===== src/rtl/pipelined_n_bits_subtractor_module_pkg.sv =====
// Shared types and constants for the pipelined ARM-style subtractor.
// Subtract mode encoding, flag bit positions and a flag packing helper.
package pipelined_n_bits_subtractor_module_pkg;

    typedef enum logic [1:0] {
        SUB = 2'b00,
        RSB = 2'b01,
        SBC = 2'b10,
        RSC = 2'b11
    } sub_mode_t;

    localparam int unsigned NUM_FLAGS = 4;
    localparam int unsigned FLAG_N    = 3;
    localparam int unsigned FLAG_Z    = 2;
    localparam int unsigned FLAG_C    = 1;
    localparam int unsigned FLAG_V    = 0;

    function automatic logic [NUM_FLAGS-1:0] pack_flags(
        input logic n,
        input logic z,
        input logic c,
        input logic v
    );
        logic [NUM_FLAGS-1:0] f;
        f         = '0;
        f[FLAG_N] = n;
        f[FLAG_Z] = z;
        f[FLAG_C] = c;
        f[FLAG_V] = v;
        return f;
    endfunction

endpackage


===== src/rtl/pipelined_n_bits_subtractor_module_if.sv =====
// Valid/ready operand and result bus of the pipelined subtractor.
// The master drives operands and result-ready; the slave is the subtractor.
interface pipelined_n_bits_subtractor_module_if #(
    parameter int unsigned BITS = 32
);
    import pipelined_n_bits_subtractor_module_pkg::*;

    logic                 in_valid;
    logic                 in_ready;
    logic [BITS-1:0]      A;
    logic [BITS-1:0]      B;
    sub_mode_t            mode;
    logic                 c_in;
    logic                 out_valid;
    logic                 out_ready;
    logic [BITS-1:0]      Diff;
    logic                 Bout;
    logic [NUM_FLAGS-1:0] flags;

    modport master (
        output in_valid, A, B, mode, c_in, out_ready,
        input  in_ready, out_valid, Diff, Bout, flags
    );

    modport slave (
        input  in_valid, A, B, mode, c_in, out_ready,
        output in_ready, out_valid, Diff, Bout, flags
    );

endinterface


===== src/rtl/pipelined_n_bits_subtractor_module_chunk_stage.sv =====
// One pipeline stage: subtracts chunk Index with borrow-in and registers the
// partial difference, borrow-out and the operands for the stages above it.
module sub_chunk_stage
    import pipelined_n_bits_subtractor_module_pkg::*;
#(
    parameter int unsigned Bits  = 32,
    parameter int unsigned Chunk = 8,
    parameter int unsigned Index = 0
) (
    input  logic                 clk,
    input  logic                 rst,
    input  logic                 en_i,
    input  logic                 valid_i,
    input  logic [Bits-1:0]      x_i,
    input  logic [Bits-1:0]      y_i,
    input  logic [Bits-1:0]      diff_i,
    input  logic                 borrow_i,
    output logic                 valid_o,
    output logic [Bits-1:0]      x_o,
    output logic [Bits-1:0]      y_o,
    output logic [Bits-1:0]      diff_o,
    output logic                 borrow_o,
    output logic [NUM_FLAGS-1:0] flags_o
);

    localparam int unsigned Lsb = Index * Chunk;

    logic [Chunk-1:0]     x_chunk;
    logic [Chunk-1:0]     y_chunk;
    logic [Chunk:0]       chunk_res;
    logic [Bits-1:0]      diff_d;
    logic [NUM_FLAGS-1:0] flags_d;

    logic                 valid_q;
    logic [Bits-1:0]      x_q;
    logic [Bits-1:0]      y_q;
    logic [Bits-1:0]      diff_q;
    logic                 borrow_q;
    logic [NUM_FLAGS-1:0] flags_q;

    // The extra MSB of chunk_res is the borrow out of this chunk.
    always_comb begin
        x_chunk   = x_i[Lsb +: Chunk];
        y_chunk   = y_i[Lsb +: Chunk];
        chunk_res = {1'b0, x_chunk} - {1'b0, y_chunk} - {{Chunk{1'b0}}, borrow_i};
        diff_d    = diff_i;
        diff_d[Lsb +: Chunk] = chunk_res[Chunk-1:0];
        // Only meaningful in the top stage, where diff_d holds every chunk.
        flags_d   = pack_flags(diff_d[Bits-1],
                               diff_d == '0,
                               ~chunk_res[Chunk],
                               (x_i[Bits-1] != y_i[Bits-1]) &&
                               (diff_d[Bits-1] != x_i[Bits-1]));
    end

    always_ff @(posedge clk) begin
        if (rst) begin
            valid_q  <= 1'b0;
            x_q      <= '0;
            y_q      <= '0;
            diff_q   <= '0;
            borrow_q <= 1'b0;
            flags_q  <= '0;
        end else if (en_i) begin
            valid_q  <= valid_i;
            x_q      <= x_i;
            y_q      <= y_i;
            diff_q   <= diff_d;
            borrow_q <= chunk_res[Chunk];
            flags_q  <= flags_d;
        end
    end

    assign valid_o  = valid_q;
    assign x_o      = x_q;
    assign y_o      = y_q;
    assign diff_o   = diff_q;
    assign borrow_o = borrow_q;
    assign flags_o  = flags_q;

endmodule


===== src/rtl/pipelined_n_bits_subtractor_module.sv =====
// Pipelined N-bit ARM subtractor (SUB/RSB/SBC/RSC) with NZCV flags.
// One CHUNK-bit slice per stage, borrow registered between stages.
module pipelined_n_bits_subtractor_module
    import pipelined_n_bits_subtractor_module_pkg::*;
#(
    parameter int unsigned BITS  = 32,
    parameter int unsigned CHUNK = 8
) (
    input logic                                clk,
    input logic                                rst,
    pipelined_n_bits_subtractor_module_if.slave bus
);

    localparam int unsigned STAGES = BITS / CHUNK;

    logic            stall;
    logic            accept;
    logic            reverse;
    logic            with_carry;
    logic [BITS-1:0] x_sel;
    logic [BITS-1:0] y_sel;
    logic            borrow_sel;

    logic                 valid_s  [STAGES];
    logic [BITS-1:0]      x_s      [STAGES];
    logic [BITS-1:0]      y_s      [STAGES];
    logic [BITS-1:0]      diff_s   [STAGES];
    logic                 borrow_s [STAGES];
    logic [NUM_FLAGS-1:0] flags_s  [STAGES];

    assign stall  = valid_s[STAGES-1] && !bus.out_ready;
    assign accept = bus.in_valid && !stall;

    always_comb begin
        reverse    = bus.mode inside {RSB, RSC};
        with_carry = bus.mode inside {SBC, RSC};
        x_sel      = reverse ? bus.B : bus.A;
        y_sel      = reverse ? bus.A : bus.B;
        // ARM carry is an inverted borrow.
        borrow_sel = with_carry ? ~bus.c_in : 1'b0;
    end

    for (genvar k = 0; k < STAGES; k++) begin : g_stage
        logic            valid_in;
        logic [BITS-1:0] x_in;
        logic [BITS-1:0] y_in;
        logic [BITS-1:0] diff_in;
        logic            borrow_in;

        if (k == 0) begin : g_first
            assign valid_in  = accept;
            assign x_in      = x_sel;
            assign y_in      = y_sel;
            assign diff_in   = '0;
            assign borrow_in = borrow_sel;
        end else begin : g_next
            assign valid_in  = valid_s[k-1];
            assign x_in      = x_s[k-1];
            assign y_in      = y_s[k-1];
            assign diff_in   = diff_s[k-1];
            assign borrow_in = borrow_s[k-1];
        end

        sub_chunk_stage #(
            .Bits  (BITS),
            .Chunk (CHUNK),
            .Index (k)
        ) u_stage (
            .clk      (clk),
            .rst      (rst),
            .en_i     (!stall),
            .valid_i  (valid_in),
            .x_i      (x_in),
            .y_i      (y_in),
            .diff_i   (diff_in),
            .borrow_i (borrow_in),
            .valid_o  (valid_s[k]),
            .x_o      (x_s[k]),
            .y_o      (y_s[k]),
            .diff_o   (diff_s[k]),
            .borrow_o (borrow_s[k]),
            .flags_o  (flags_s[k])
        );
    end

    assign bus.in_ready  = !stall;
    assign bus.out_valid = valid_s[STAGES-1];
    assign bus.Diff      = diff_s[STAGES-1];
    assign bus.Bout      = borrow_s[STAGES-1];
    assign bus.flags     = flags_s[STAGES-1];

    // Operands past the top stage and flags of lower stages have no consumer.
    logic unused_sigs;
    always_comb begin
        unused_sigs = ^{x_s[STAGES-1], y_s[STAGES-1]};
        for (int k = 0; k < int'(STAGES) - 1; k++) begin
            unused_sigs = unused_sigs ^ (^flags_s[k]);
        end
    end

endmodule


===== src/flat_wrapper.sv =====
// flat-port wrapper written by rule: the top's interface ports become plain ports
module pipelined_n_bits_subtractor_module_flat import pipelined_n_bits_subtractor_module_pkg::*;
#(
    parameter int unsigned BITS  = 32,
    parameter int unsigned CHUNK = 8
)
  (clk, rst, bus_in_valid, bus_A, bus_B, bus_mode, bus_c_in, bus_out_ready, bus_in_ready, bus_out_valid, bus_Diff, bus_Bout, bus_flags);
  pipelined_n_bits_subtractor_module_if #(.BITS(BITS)) bus_i ();
  input logic clk;
  input logic rst;
  input wire logic [$bits(bus_i.in_valid)-1:0] bus_in_valid;
  input wire logic [$bits(bus_i.A)-1:0] bus_A;
  input wire logic [$bits(bus_i.B)-1:0] bus_B;
  input wire logic [$bits(bus_i.mode)-1:0] bus_mode;
  input wire logic [$bits(bus_i.c_in)-1:0] bus_c_in;
  input wire logic [$bits(bus_i.out_ready)-1:0] bus_out_ready;
  output wire logic [$bits(bus_i.in_ready)-1:0] bus_in_ready;
  output wire logic [$bits(bus_i.out_valid)-1:0] bus_out_valid;
  output wire logic [$bits(bus_i.Diff)-1:0] bus_Diff;
  output wire logic [$bits(bus_i.Bout)-1:0] bus_Bout;
  output wire logic [$bits(bus_i.flags)-1:0] bus_flags;
  assign bus_i.in_valid = bus_in_valid;
  assign bus_i.A = bus_A;
  assign bus_i.B = bus_B;
  assign bus_i.mode = bus_mode;
  assign bus_i.c_in = bus_c_in;
  assign bus_i.out_ready = bus_out_ready;
  assign bus_in_ready = bus_i.in_ready;
  assign bus_out_valid = bus_i.out_valid;
  assign bus_Diff = bus_i.Diff;
  assign bus_Bout = bus_i.Bout;
  assign bus_flags = bus_i.flags;
  pipelined_n_bits_subtractor_module #(.BITS(BITS), .CHUNK(CHUNK)) u_core (.clk(clk), .rst(rst), .bus(bus_i));
endmodule

===== config.mk =====
export PLATFORM = asap7
export DESIGN_NAME = pipelined_n_bits_subtractor_module_flat
export DESIGN_NICKNAME = d
export VERILOG_FILES = /design/src/rtl/pipelined_n_bits_subtractor_module_pkg.sv /design/src/rtl/pipelined_n_bits_subtractor_module_if.sv /design/src/rtl/pipelined_n_bits_subtractor_module_chunk_stage.sv /design/src/rtl/pipelined_n_bits_subtractor_module.sv /design/src/flat_wrapper.sv
export SDC_FILE = /design/constraint.sdc
export NUM_CORES = 1
export LEC_CHECK = 0
export BUFFER_PORTS_ARGS = -buffer_cell BUFx2_ASAP7_75t_R
export CAP_MARGIN = 20
export CORE_MARGIN = 3
export CORE_UTILIZATION = 45
export CORNER = BC
export DETAILED_ROUTE_END_ITERATION = 6
export GPL_TIMING_DRIVEN = 0
export PLACE_DENSITY = 0.66
export SYNTH_ARGS = -nofsm -noshare
export SYNTH_HDL_FRONTEND = slang
export SYNTH_SLANG_ARGS = --single-unit
export TNS_END_PERCENT = 20

===== constraint.sdc =====
# times in ps, capacitances in fF
create_clock -name clk -period 965 [get_ports clk]
set_input_delay 96.5 -clock clk [delete_from_list [all_inputs] [get_ports clk]]
set_output_delay 96.5 -clock clk [all_outputs]
set_load 2 [all_outputs]

# Word-level counts from Yosys, hierarchy flattened
# Cells that the tools add are included.
# word_totals
register_bits,284
in_bits,71
output_inout_bits,39
wordCells,45
# classes
n_addsub,8
eq_ne,5
mux,3
bitwise,2
n_reduce_logical,8
# op_table
op,n
two-way mux 32 bit,2
subtractor 8 x 8 -> 9 bit,4
subtractor 9 x 1 -> 9 bit,4
logical NOT 32 bit,1
equality test 2 bit (second input constant),2
nonzero test 2 bit,2
logical AND 1 bit,3
equality test 2 x 1 -> 1 bit (second input constant),1
logical NOT 1 bit,2
inequality test 1 bit,2
NOT 1 bit,2
two-way mux 1 bit,1

# Longest topological paths before layout
# Gate-level depths: netlist (run 1).
# depth
depth_word,5
ltp_mapped,17
depth_no_buf,15

# Hierarchy
# Synthesis (run 1) repeated with hierarchy kept, for this count alone.
# hier_totals
hier_cells,2169
hier_area_um2,270.532
# by_module_without_submodules
module,n_inst,cells_each,area_per_inst_um2,seq_area_each_um2
sub_chunk_stage at u_core.g_stage[0].u_stage ...,3,503,63.831,29.452
sub_chunk_stage at u_core.g_stage[3].u_stage,1,512,65.041,29.452
pipelined_n_bits_subtractor_module,1,148,13.997,0.000

# Worst setup path after synthesis (run 1)
# Ideal clock, no wire load.
# synth_timing
kind,in2reg
start,input port bus_mode[0]
end,register u_core.g_stage[0].u_stage.diff_q[7]
setup_time_ps,15.0
arrival_time_ps,401.0
required_time_ps,950.0
path_slack_ps,549.0
path_stages,17
n_path_buf,2
path_cell_list,INVx1 > BUFx2 > BUFx2 > AO21x1 > FAx1 > INVx1 > FAx1 > NOR2x1 > OR3x1 > AND3x1 > OR3x1 > NAND2x1 > FAx1 > XOR2x2 > XNOR2x2 > AO21x1 > AND2x2
# synth_between
elab_chain_cells,5
word_cells_on_any_way,10
classes_between,add/sub (2); eq/ne (3); mux (3); reduce/logical (2)
# synth_lines
item,line_no,text
from (decl),flat_wrapper.sv:14,input wire logic [$bits(bus_i.mode)-1:0] bus_mode;
equality test 2 x 1 -> 1 bit or equality test 2 bit (tied branches),"pipelined_n_bits_subtractor_module.sv:35, pipelined_n_bits_subtractor_module.sv:36",
nonzero test 2 bit,pipelined_n_bits_subtractor_module.sv:35,"reverse = bus.mode inside {RSB, RSC};"
"two-way mux 32 bit, on equally long branches","pipelined_n_bits_subtractor_module.sv:37, pipelined_n_bits_subtractor_module.sv:38",
subtractor 8 x 8 -> 9 bit,pipelined_n_bits_subtractor_module_chunk_stage.sv:45,"chunk_res = {1'b0, x_chunk} - {1'b0, y_chunk} - {{Chunk{1'b0}}, borrow_i};"
subtractor 9 x 1 -> 9 bit *,pipelined_n_bits_subtractor_module_chunk_stage.sv:45,
to (signal assigned),pipelined_n_bits_subtractor_module_chunk_stage.sv:68,diff_q <= diff_d;
to (decl),pipelined_n_bits_subtractor_module_chunk_stage.sv:37,logic [Bits-1:0] diff_q;
# Every way passes the cells marked *; elsewhere a longest branch is shown, timed or not.
# A chain may end at the register's enable or synchronous reset.

# Worst setup path in the final report (run 1)
# Same ends and word-level chain as after synthesis.

==> impl_summary.md, run 1 <==
Route
The number of vias in the routed layout is 9057. The routed length per instance is about 2.3 um. The routed length on M4 is about 330 um. The sum of routed wire length over all layers is roughly 3000 um. The violation count after the first detailed-route iteration is roughly 220. The detailed-routing wirelength on M2 is between 1000 and 1500 um. The residual antenna-violating net count after detailed routing is 0. In the routed design, unresolved DRC markers number 0.

Summed over all nets, wire length on M3 after detailed routing comes to 1300 um. After detailed routing, the number of vias per cell comes to roughly 7. The first detailed-routing pass ran for 4 iterations.

Logic synthesis
The average cell area after synthesis is 0.130 um2. The synthesis-stage register bit count is between 150 and 200. Sorting the synthesized cells by how often they occur yields 187 x DFFHQNx1_ASAP7_75t_R, 173 x NAND2x1_ASAP7_75t_R, 165 x OA211x2_ASAP7_75t_R.

The most frequent cell after synthesis is DFFHQNx1_ASAP7_75t_R. The cell area that synthesis handed to floorplanning was 133 um2. The share of the Yosys chip area taken by registers is 0.409. The number of different library cells used by synthesis comes to 30. In the synthesized netlist, the number of instances is 1028.

The Yosys warning count is 1. The commonest register cell after synthesis is DFFHQNx1_ASAP7_75t_R. The share of synthesized area in the top cell type comes to 0.409. When the netlist entered floorplanning its net count stood at roughly 1100.

DFFHQNx1_ASAP7_75t_R takes more of the synthesized area than any other cell. In the synthesized netlist the async set-or-reset flop fraction comes to 0. Yosys attributes the largest share of cell area to DFFHQNx1_ASAP7_75t_R 41%, OA211x2_ASAP7_75t_R 14%, NAND2x1_ASAP7_75t_R 11%.

Floorplanning
In this run the horizontal extent of the chip is 23.2 um. The die span in y is about 23 um. The number of top-level design ports is 110.

The floorplan step defined a die boundary enclosing 539 um2. The row count is 62. The total area inside the core boundary comes to 287 um2. The initial cell density of the core is 0.464.

Timing
The worst path in the final design needs a cycle of 394 ps, including I/O delays and setup. In the finished design, the share of the clock period the worst path needs comes to 0.409. The transition time at the pin with the least slew margin is 55.1 ps. Setup violations remaining at the end of the flow were counted as 0.

The number of endpoints with negative hold slack in the final report is 0. Setup repair after global routing left no endpoint under its margin. Based on the critical path, the design can be clocked at up to about 2.5 GHz. The worst hold margin is 37.9 ps.

In this run the tightest slew margin relative to its limit is 0.828. The setup skew after layout is 6.54 ps. Summed over all failing endpoints, the final setup total negative slack is 0 ps. The number of pins exceeding their max-slew limit in the final report is 0.

Placement
Detailed placement ended at an HPWL of 2460 um. During placement, the flow inserted port buffers numbering approximately 110. Counting tap cells, the placed design contains a total of 1261 instances. The routability congestion estimate from global placement is between 0.5 and 0.6.

Pwr
Summed over all cells, the static leakage comes to 101 nW. VDD sags by at most 1.58 mV. Power spread over the standard cell area amounts to 5270 mW/mm2.

Cells and area
At the end of the flow, the number of nets in the layout was 1244. At the end of the flow the core is filled with cells to 0.529. Fill cells in the final layout number 1567. The count of cells in the finished layout, fillers not included, comes to 1293. The share of cells above drive strength 1 is 0.446. The total area of sequential cells is 54.5 um2. In the final layout, the multi-input gates occupy 67.6 um2. The number of antenna cells inserted is 0. The area added between synthesis and finish is 14.2%.

Worst setup path
The worst stage delay on the critical path is 30 ps. The biggest fanout along the worst timing path is 10. The signal on the critical path passes through BUFx2 > INVx1 > BUFx2 > BUFx2 > AO21x1 > FAx1 > INVx1 > FAx1 > NOR2x1 > OR3x1 > AND3x1 > OR3x1 > NAND2x1 > FAx1 > XOR2x2 > XNOR2x2 > AO21x1 > AND2x2.

The type of element capturing the critical path is a register. The worst setup path is launched from an input port. The critical path required time is 1021 ps.

The class of the most critical setup path is input port to register. The worst path arrival time is roughly 450 ps. The slowest stage of the critical path is the BUFx2_ASAP7_75t_R cell.

Job
The number of maximum-capacitance constraint violations is 0.

GRT
For this run the aggregate overflow at the end of global routing stands at 0. The via count of the first global-routing pass came to 8074. The first global-routing pass estimated 4530 um of wire.

The pin count of the biggest net entering global routing is 20. The overall track demand over capacity in global routing is 0.0669.

Worst hold path
The class of the worst hold path is register to register.

Clocking
The clock tree buffer depth is 2. The cell sitting at the root of the clock tree is a BUFx4_ASAP7_75t_R. The post-CTS setup buffer count is 0. Clock-pin slew was measured on the worst setup and hold paths at approximately 15 ps. Hold repair after CTS inserted 0 buffers. The count of cells resized by post-cts repair is 0. TritonCTS built the clock tree.

The clock buffer count from CTS is 17. The clock latency reported for the late side of the worst-skew pair is 65 ps. The H-tree generated during clock tree synthesis spans 4 levels. The number of clock sinks is between 150 and 200.

Status
The run finished with clean final reports.
==> report_power, final <==
group,internal (mW),switching (mW),total (mW)
Sequential,0.334,0.0210,0.355
Combinational,0.101,0.0764,0.177
Clock,0.139,0.131,0.270
Total,0.574,0.228,0.802
==> area by class of cell <==
class                   count  share of cell area
inverters                 132              0.0379
clock buffers              20              0.0281
repair buffers            109              0.0522
flip-flops and latches    187               0.358
well taps                 124              0.0238
multi-input cells         636               0.444
plain buffers              73              0.0350
clock inverters            12              0.0203
==> path summary, 6_finish.rpt <==
kind | from | end | slack [ps] | cells after the start
setup / recovery | bus_mode[0] | u_core.g_stage[0].u_stage.diff_o[7] | 571 | 18
hold / removal | u_core.g_stage[2].u_stage.valid_o | u_core.g_stage[3].u_stage.valid_o | 38 | 1
setup reg to reg | u_core.g_stage[2].u_stage.x_o[24] | u_core.g_stage[3].u_stage.flags_o[2] | 668 | 10
hold reg to reg | u_core.g_stage[2].u_stage.valid_o | u_core.g_stage[3].u_stage.valid_o | 38 | 1
==> registers in the layout, summed over array words and instances (netlist names) <==
name and flops:
u_core.g_stage.u_stage.y_o 48, u_core.g_stage.u_stage.x_o 48, u_core.g_stage.u_stage.valid_o 4, u_core.g_stage.u_stage.flags_o 4, u_core.g_stage.u_stage.diff_o 79, u_core.g_stage.u_stage.borrow_o 4
==> logic make-up (layout without fill, tap and decap cells) <==
logic type	Yosys count	after routing	synth area share
DFF	187	187	0.409
buffers and inverters	205	346	0.0833
AOI/OAI and AO/OA	266	266	0.219
xor gates and xnor gates	44	44	0.0533
and+or+nand+nor	296	296	0.197
adders and majority gates	30	30	0.0388
==> critical path, delay by kind of cell <==
| kind | cells | cell delay [ps] |
|---|---|---|
| xor gates and xnor gates | 2 | 52 |
| buffers and inverters | 5 | 96 |
| adders and majority gates | 3 | 59 |
| and+or+nand+nor | 6 | 103 |
| AOI/OAI and AO/OA | 2 | 39 |
==> per-stage QoR <==
stage | setup slack [ps] | power, mW | area [um2]
2_1_floorplan | 549 | 0.509 | 133
5_1_grt | 561 | 0.822 | 152
3_5_place_dp | 505 | 0.543 | 145
3_3_place_gp | 505 | 0.542 | 145
6_report | 571 | 0.802 | 152
4_1_cts | 572 | 0.805 | 152
==> layer usage <==
metal  part of all wire  global-route usage
M7                    0                   0
M6                    0                   0
M5                0.034              0.0179
M4                 0.11              0.0291
M3                 0.43               0.119
M2                 0.43               0.162
==> cells in the final DEF (no fill, tap or decap), types with 3 or more instances in the layout <==
| cell | instances |
|---|---|
| OR2x2_ASAP7_75t_R | 4 |
| NAND2x1_ASAP7_75t_R | 173 |
| AND2x2_ASAP7_75t_R | 70 |
| AND5x1_ASAP7_75t_R | 6 |
| OA21x2_ASAP7_75t_R | 12 |
| AO21x1_ASAP7_75t_R | 71 |
| FAx1_ASAP7_75t_R | 17 |
| XNOR2x2_ASAP7_75t_R | 29 |
| XOR2x2_ASAP7_75t_R | 12 |
| AOI21x1_ASAP7_75t_R | 8 |
| AND3x1_ASAP7_75t_R | 10 |
| CKINVDCx8_ASAP7_75t_R | 3 |
| MAJx2_ASAP7_75t_R | 13 |
| OR3x1_ASAP7_75t_R | 10 |
| BUFx10_ASAP7_75t_R | 16 |
| BUFx2_ASAP7_75t_R | 182 |
| NOR2x1_ASAP7_75t_R | 17 |
| OA211x2_ASAP7_75t_R | 165 |
| AND4x1_ASAP7_75t_R | 5 |
| INVx1_ASAP7_75t_R | 132 |
| DFFHQNx1_ASAP7_75t_R | 187 |
Note: power is estimated with default switching activity, not from simulation.
==> run 2, diff against run 1 <==
Clock period 965 ps to 390 ps, I/O delays scaled along.
==> impl_summary.md, run 2 (synthesis results as in run 1) <==
Worst setup path
The worst path arrival time was 394 ps (-57 ps). The biggest fanout along the worst timing path came to 10 (unchanged). STA classifies the critical path startpoint as an input port. The family with the most delay on the worst path is simple AND/OR/NAND/NOR gates.

The startpoint identified for the worst register-to-register timing path is u_core.g_stage[2].u_stage.x_o[24]. Walking the worst path, the cells encountered are BUFx2 > INVx1 > BUFx2 > BUFx2 > AO21x1 > FAx1 > INVx1 > FAx1 > NOR2x1 > OR3x1 > AND3x1 > OR3x1 > NAND2x1 > FAx1 > XOR2x2 > XNOR2x2 > AO21x1 > AND2x2. The register-to-register path setup slack is 93 ps (-575 ps). The worst stage delay on the critical path was 30 ps (about the same).

The capture instance of the worst register-to-register path is u_core.g_stage[3].u_stage.flags_o[2]. The worst setup path is of the input port to register kind. The worst setup path is captured at a register. The critical path required time is 447 ps (-574 ps).

Among all stages on the critical path, the largest delay is contributed by BUFx2_ASAP7_75t_R. The count of buffer and inverter cells on the critical path is 5 (unchanged). The number of cells on the worst reg-to-reg path was 10 (unchanged).

Clocking
The post-cts hold buffer count is 1 (+1). The number of clock sinks is 187 (unchanged). The clock buffer count from CTS is 17 (unchanged). The root buffer selected by CTS is BUFx4_ASAP7_75t_R. TritonCTS built the clock tree. The level count of the clock H-tree was 4 (unchanged). The CTS clock-pin slew for the worst setup and hold paths is 14 ps (-2 ps). The post-CTS setup buffer count is 0 (unchanged).

The clock latency reported for the late side of the worst-skew pair is 66 ps (about the same). The count of cells resized by post-cts repair is 0 (unchanged). The clock tree buffer depth was 2 (unchanged).

Floorplanning
The die span in y came to 23.2 um (unchanged). The initial cell density of the core is 0.464 (unchanged). The row count is 62 (unchanged). The die footprint was 539 um2 (unchanged). The horizontal die dimension is 23.2 um (unchanged).

The core box area came to 287 um2 (unchanged). The number of top-level design ports came to 110 (unchanged).

Timing
The worst hold margin is 1.94 ps (-36.0 ps). The post-route setup TNS is 0 ps (unchanged). The final cycle utilization of the critical path is 0.864. The number of endpoints with negative hold slack in the final report is 0 (unchanged). The number of endpoints failing setup at the final stage was 0 (unchanged). Setup repair after global routing left no endpoint under its margin. The relative slew slack is 0.824 (-0.00392). The transition time at the pin with the least slew margin is 56.4 ps (+1.26 ps).

The setup skew after layout is 6.81 ps (+0.271 ps). The clock period could shrink to between 300 and 400 ps. For this run, the top clock speed supported by timing is 2.97 GHz. The number of pins exceeding their max-slew limit in the final report is 0 (unchanged).

Route
The number of design rule violations left after detail routing is 0 (unchanged). The sum of routed wire length over all layers is 3030 um (about the same). The via density per instance is 7.01 (about the same).

The number of detailed-route iterations in the first pass is 4 (unchanged). The residual antenna-violating net count after detailed routing is 0 (unchanged). The routed length per instance is 2.34 um (about the same). The number of vias in the routed layout is 9066 (+0.099%).

The violation count after the first detailed-route iteration is 208 (-6.7%).

GRT
The via count of the first global-routing pass was 8077 (+0.037%). The global route total overflow is 0 (unchanged). The pin count of the biggest net entering global routing is 20 (unchanged). The global-route wire length before repair is 4540 um (about the same).

The overall track demand over capacity in global routing is 0.0670 (about the same).

Placement
The post-placement cell count is 1261 (unchanged). The routability congestion estimate from global placement is 0.559 (unchanged). The number of port buffers is 109 (unchanged). The placed wire-length estimate after detailed placement is 2460 um (unchanged).

The post-place instance area is 145 um2 (unchanged).

Worst hold path
The hold-critical path depth is 3 (+2). The path class of the tightest hold or removal check is input port to register. The startpoint identified for the worst hold timing path is bus_in_valid.

The path with the worst hold slack has its endpoint at u_core.g_stage[0].u_stage.valid_o.

Cells and area
The final standard cell count with taps included and fillers excluded is 1294 (+0.077%). The number of flip-flops in the largest register was 79 (unchanged). The area added between synthesis and finish is 14.3% (about the same).

The number of antenna cells inserted is 0 (unchanged). The final design area excluding fillers is 152 um2 (about the same). The share of cells above drive strength 1 is 0.446 (+0.000474). The number of nets at the end of the flow came to 1245 (+0.080%). The library cell used most frequently in the layout, excluding fill and tap cells, is DFFHQNx1_ASAP7_75t_R.

In the layout the commonest cells are 187 x DFFHQNx1_ASAP7_75t_R, 183 x BUFx2_ASAP7_75t_R, 173 x NAND2x1_ASAP7_75t_R.

Pwr
The power per unit of standard cell area was 13000 mW/mm2 (+150%). The static leakage power is 101 nW (about the same). The peak supply drop is 3.94 mV (+150%).

Status
The run finished with clean final reports.

Job
The number of maximum-capacitance constraint violations was 0 (unchanged).
run 2: cell types whose count changed in the layout (fill, tap and decap cells not counted):
| cell | delta |
|---|---|
| BUFx2_ASAP7_75t_R | +1 |
run 2: worst max-delay path by stage:
stage,from,endpoint,slack (ps),cells after the start
after CTS,bus_mode[0],u_core.g_stage[0].u_stage.diff_o[7],54,18
after floorplan,bus_mode[0],u_core.g_stage[0].u_stage.diff_o[7],31,17
after global routing,bus_mode[0],u_core.g_stage[0].u_stage.diff_o[7],44,18
after global placement,bus_mode[0],u_core.g_stage[0].u_stage.diff_o[7],-12,18
final,bus_mode[0],u_core.g_stage[0].u_stage.diff_o[7],53,18
after detailed placement,bus_mode[0],u_core.g_stage[0].u_stage.diff_o[7],-13,18
run 2: report_power, final:
| part | total, mW | switching (mW) | internal (mW) | leakage [nW] |
|---|---|---|---|---|
| clock network | 0.669 | 0.325 | 0.344 | 5.48 |
| logic | 0.439 | 0.189 | 0.250 | 65.3 |
| registers | 0.878 | 0.0521 | 0.826 | 30.3 |
run 2: final cells by class:
type	instances	area, um2
Buffer	73	5.32
Inverter	132	5.77
Clock buffer	20	4.27
Multi-Input combinational cell	636	67.6
Clock inverter	12	3.09
Timing Repair Buffer	110	8.02
Fill cell	1566	135
Sequential cell	187	54.5
Tap cell	124	3.62
run 2: metal layers:
layer / track usage / part of all wire / vias up / wire [um]
M1: - / - / 3614 / -
M7: 0 / 0 / - / 0
M2: 0.162 / 0.42 / 4931 / 1280
M3: 0.119 / 0.43 / 451 / 1300
M5: 0.0179 / 0.034 / 0 / 104
M6: 0 / 0 / 0 / 0
M4: 0.0293 / 0.11 / 70 / 337
run 2: metrics by stage:
step           setup slack [ps]  total power, mW  utilization
5_1_grt                    43.5             2.03        0.530
3_3_place_gp              -12.3             1.34        0.504
3_5_place_dp              -12.9             1.34        0.504
2_1_floorplan              31.5             1.26            -
6_report                   53.0             1.99        0.530
4_1_cts                    54.3             1.99        0.530
run 2: worst reg2reg max path: stages (launching register included):
cell                  delay (ps)
DFFHQNx1_ASAP7_75t_R          50
FAx1_ASAP7_75t_R              28
MAJx2_ASAP7_75t_R             27
AO21x1_ASAP7_75t_R            18
NAND2x1_ASAP7_75t_R           13
FAx1_ASAP7_75t_R              46
NOR2x1_ASAP7_75t_R            12
AND4x1_ASAP7_75t_R            24
AND5x1_ASAP7_75t_R            29
AND5x1_ASAP7_75t_R            30
AO21x2_ASAP7_75t_R            13
==> run 3, diff against run 2 <==
Clock period 390 ps to 320 ps, I/O delays scaled along.
==> impl_summary.md, run 3 (synthesis results as in run 1) <==
Status
The run finished with clean final reports.

Clocking
The CTS clock-pin slew for the worst setup and hold paths is 15 ps (about the same). The count of cells resized by post-cts repair is 0 (unchanged). The number of clock sinks came to 187 (unchanged). The clock tree from TritonCTS is built. The clock buffer count from CTS is 17 (unchanged). The post-CTS setup buffer count is 0 (unchanged).

In this run the clock root is driven by a BUFx4_ASAP7_75t_R. The clock latency reported for the late side of the worst-skew pair was 65 ps (about the same). The level count of the clock H-tree came to 4 (unchanged). The clock tree buffer depth is 2 (unchanged).

Placement
The number of port buffers is 109 (unchanged). The routability congestion estimate from global placement is 0.564 (+0.81%). The placed wire-length estimate after detailed placement came to 2470 um (+0.75%). The post-place instance area is 146 um2 (+0.52%).

Floorplanning
The horizontal die dimension is 23.2 um (unchanged). The die footprint came to 539 um2 (unchanged). The core box area is 287 um2 (unchanged). The number of top-level design ports is 110 (unchanged). The initial cell density of the core came to 0.464 (unchanged). The row count was 62 (unchanged). The die span in y is 23.2 um (unchanged).

Route
The violation count after the first detailed-route iteration is 219 (+5.3%). The number of detailed-route iterations in the first pass was 4 (unchanged). The via density per instance is 6.96 (-0.66%). The number of design rule violations left after detail routing came to 0 (unchanged). The routed length per instance is 2.33 um (-0.28%). The residual antenna-violating net count after detailed routing is 0 (unchanged).

The number of vias in the routed layout is 9271 (+2.3%). The sum of routed wire length over all layers is 3110 um (+2.6%).

Cells and area
The core occupancy in the finished layout is 0.540 (+0.0105). The number of flip-flops in the largest register came to 79 (unchanged). The final design area excluding fillers came to 155 um2 (+2.0%). The number of antenna cells inserted is 0 (unchanged). The number of filler instances in the final layout is 1533 (-2.1%). The area added between synthesis and finish is 16.5%. Leaving out fill and tap cells, the most frequent cells in the layout are 219 x BUFx2_ASAP7_75t_R, 187 x DFFHQNx1_ASAP7_75t_R, 173 x NAND2x1_ASAP7_75t_R. The share of cells above drive strength 1 is 0.464 (+0.0183). The total area of sequential cells is 54.5 um2 (unchanged). The most common cell after layout, fill and taps aside is BUFx2_ASAP7_75t_R. The area of combinational cells with multiple inputs came to 67.7 um2 (about the same). The number of nets at the end of the flow is 1283 (+3.1%).

GRT
The global-route wire length before repair is 4630 um (+2.1%). The via count of the first global-routing pass is 8242 (+2.0%). The pin count of the biggest net entering global routing is 20 (unchanged). The global route total overflow was 0 (unchanged). The overall track demand over capacity in global routing is 0.0689 (+0.00189).

Worst setup path
The worst setup path is captured at a register. The class of the most critical setup path is input port to register. The critical path required time is 377 ps (-70 ps). The biggest fanout along the worst timing path was 10 (unchanged). The dominant cell type by count on the critical path is FAx1_ASAP7_75t_R. The worst stage delay on the critical path is 29 ps (-2 ps).

The worst path arrival time is 360 ps (-34 ps). The slowest stage of the critical path is the XOR2x2_ASAP7_75t_R cell. The category of the worst setup path launch point is an input port.

The number of cells on the worst reg-to-reg path is 10 (unchanged). The register-to-register path setup slack came to 25 ps (-68 ps). Walking the worst path, the cells encountered are BUFx2 > BUFx4f > AND2x4 > AO21x1 > FAx1 > INVx1 > FAx1 > NOR2x1 > OR3x1 > AND3x1 > OR3x1 > NAND2x1 > FAx1 > XOR2x2 > XNOR2x2 > AO21x1 > AND2x2.

Job
The number of maximum-capacitance constraint violations is 0 (unchanged).

Timing
The setup skew after layout is 5.20 ps (-1.62 ps). The transition time at the pin with the least slew margin is 81.5 ps (+25.1 ps). The number of pins exceeding their max-slew limit in the final report is 0 (unchanged). The final period demand of the worst path is 303 ps. The post-route setup TNS is 0 ps (unchanged).

Timing would allow up to 3.30 GHz. The relative slew slack is 0.745 (-0.0786). The number of endpoints with negative hold slack in the final report is 0 (unchanged).

Of the available clock period, the critical path in the final layout requires 0.947. The number of endpoints failing setup at the final stage is 0 (unchanged). Setup repair after global routing left no endpoint under its margin.

Worst hold path
The class of the worst hold path is input port to register. The hold-critical path depth came to 3 (unchanged).

Pwr
The static leakage power was 103 nW (+2.1%). The post-layout total power came to 2.42 mW (+22%). The power per unit of standard cell area is 15600 mW/mm2 (+19%). The peak supply drop came to 5.27 mV (+34%).
## run 3: path summary, 6_finish.rpt
kind,start,end
max,bus_mode[0],u_core.g_stage[0].u_stage.diff_o[7]
min,bus_A[8],u_core.g_stage[0].u_stage.x_o[8]
max reg2reg,u_core.g_stage[2].u_stage.x_o[24],u_core.g_stage[3].u_stage.flags_o[2]
min reg2reg,u_core.g_stage[2].u_stage.diff_o[23],u_core.g_stage[3].u_stage.diff_o[23]
## run 3: where the power goes
group          switching, mW  internal (mW)  total (mW)
clock network          0.394          0.402       0.796
registers             0.0632           1.01        1.07
logic                  0.236          0.315       0.551
## run 3: final cells by class
cell class	count	share of cell area
clock buffers	20	0.0265
repair buffers	149	0.0700
flip-flops and latches	187	0.351
clock inverters	12	0.0177
plain buffers	72	0.0365
well taps	124	0.0233
inverters	132	0.0390
multi-input cells	636	0.436
## run 3: metal layers
layer | part of all wire | routed length (um) | global-route usage
M5 | 0.038 | 117 | 0.0212
M7 | 0 | 0 | 0
M4 | 0.11 | 349 | 0.0290
M6 | 0 | 0 | 0
M3 | 0.43 | 1340 | 0.125
M2 | 0.42 | 1300 | 0.162
## run 3: repair_timing
item                                    4_1_cts  5_1_grt
endpoints found under the setup margin        0        1
hold buffers                                 39        1
hold endpoints to repair                     43        1
## run 3: worst max-delay path, delay by kind of cell
| family | cells | cell delay [ps] |
|---|---|---|
| and+or+nand+nor | 7 | 120 |
| buffers and inverters | 3 | 58 |
| adders and majority gates | 3 | 57 |
| xor gates and xnor gates | 2 | 53 |
| AOI/OAI and AO/OA | 2 | 33 |
## run 3: metrics by stage
step / cells / worst slack (ps) / hold WS [ps]
4_1_cts: 1332 / 4.00 / 0.0479
3_3_place_gp: 1261 / -46.1 / 41.5
2_1_floorplan: 1028 / 0.318 / 36.8
3_5_place_dp: 1261 / -47.8 / 41.3
5_1_grt: 1332 / 9.54 / 0.750
6_report: 1332 / 16.9 / 2.49
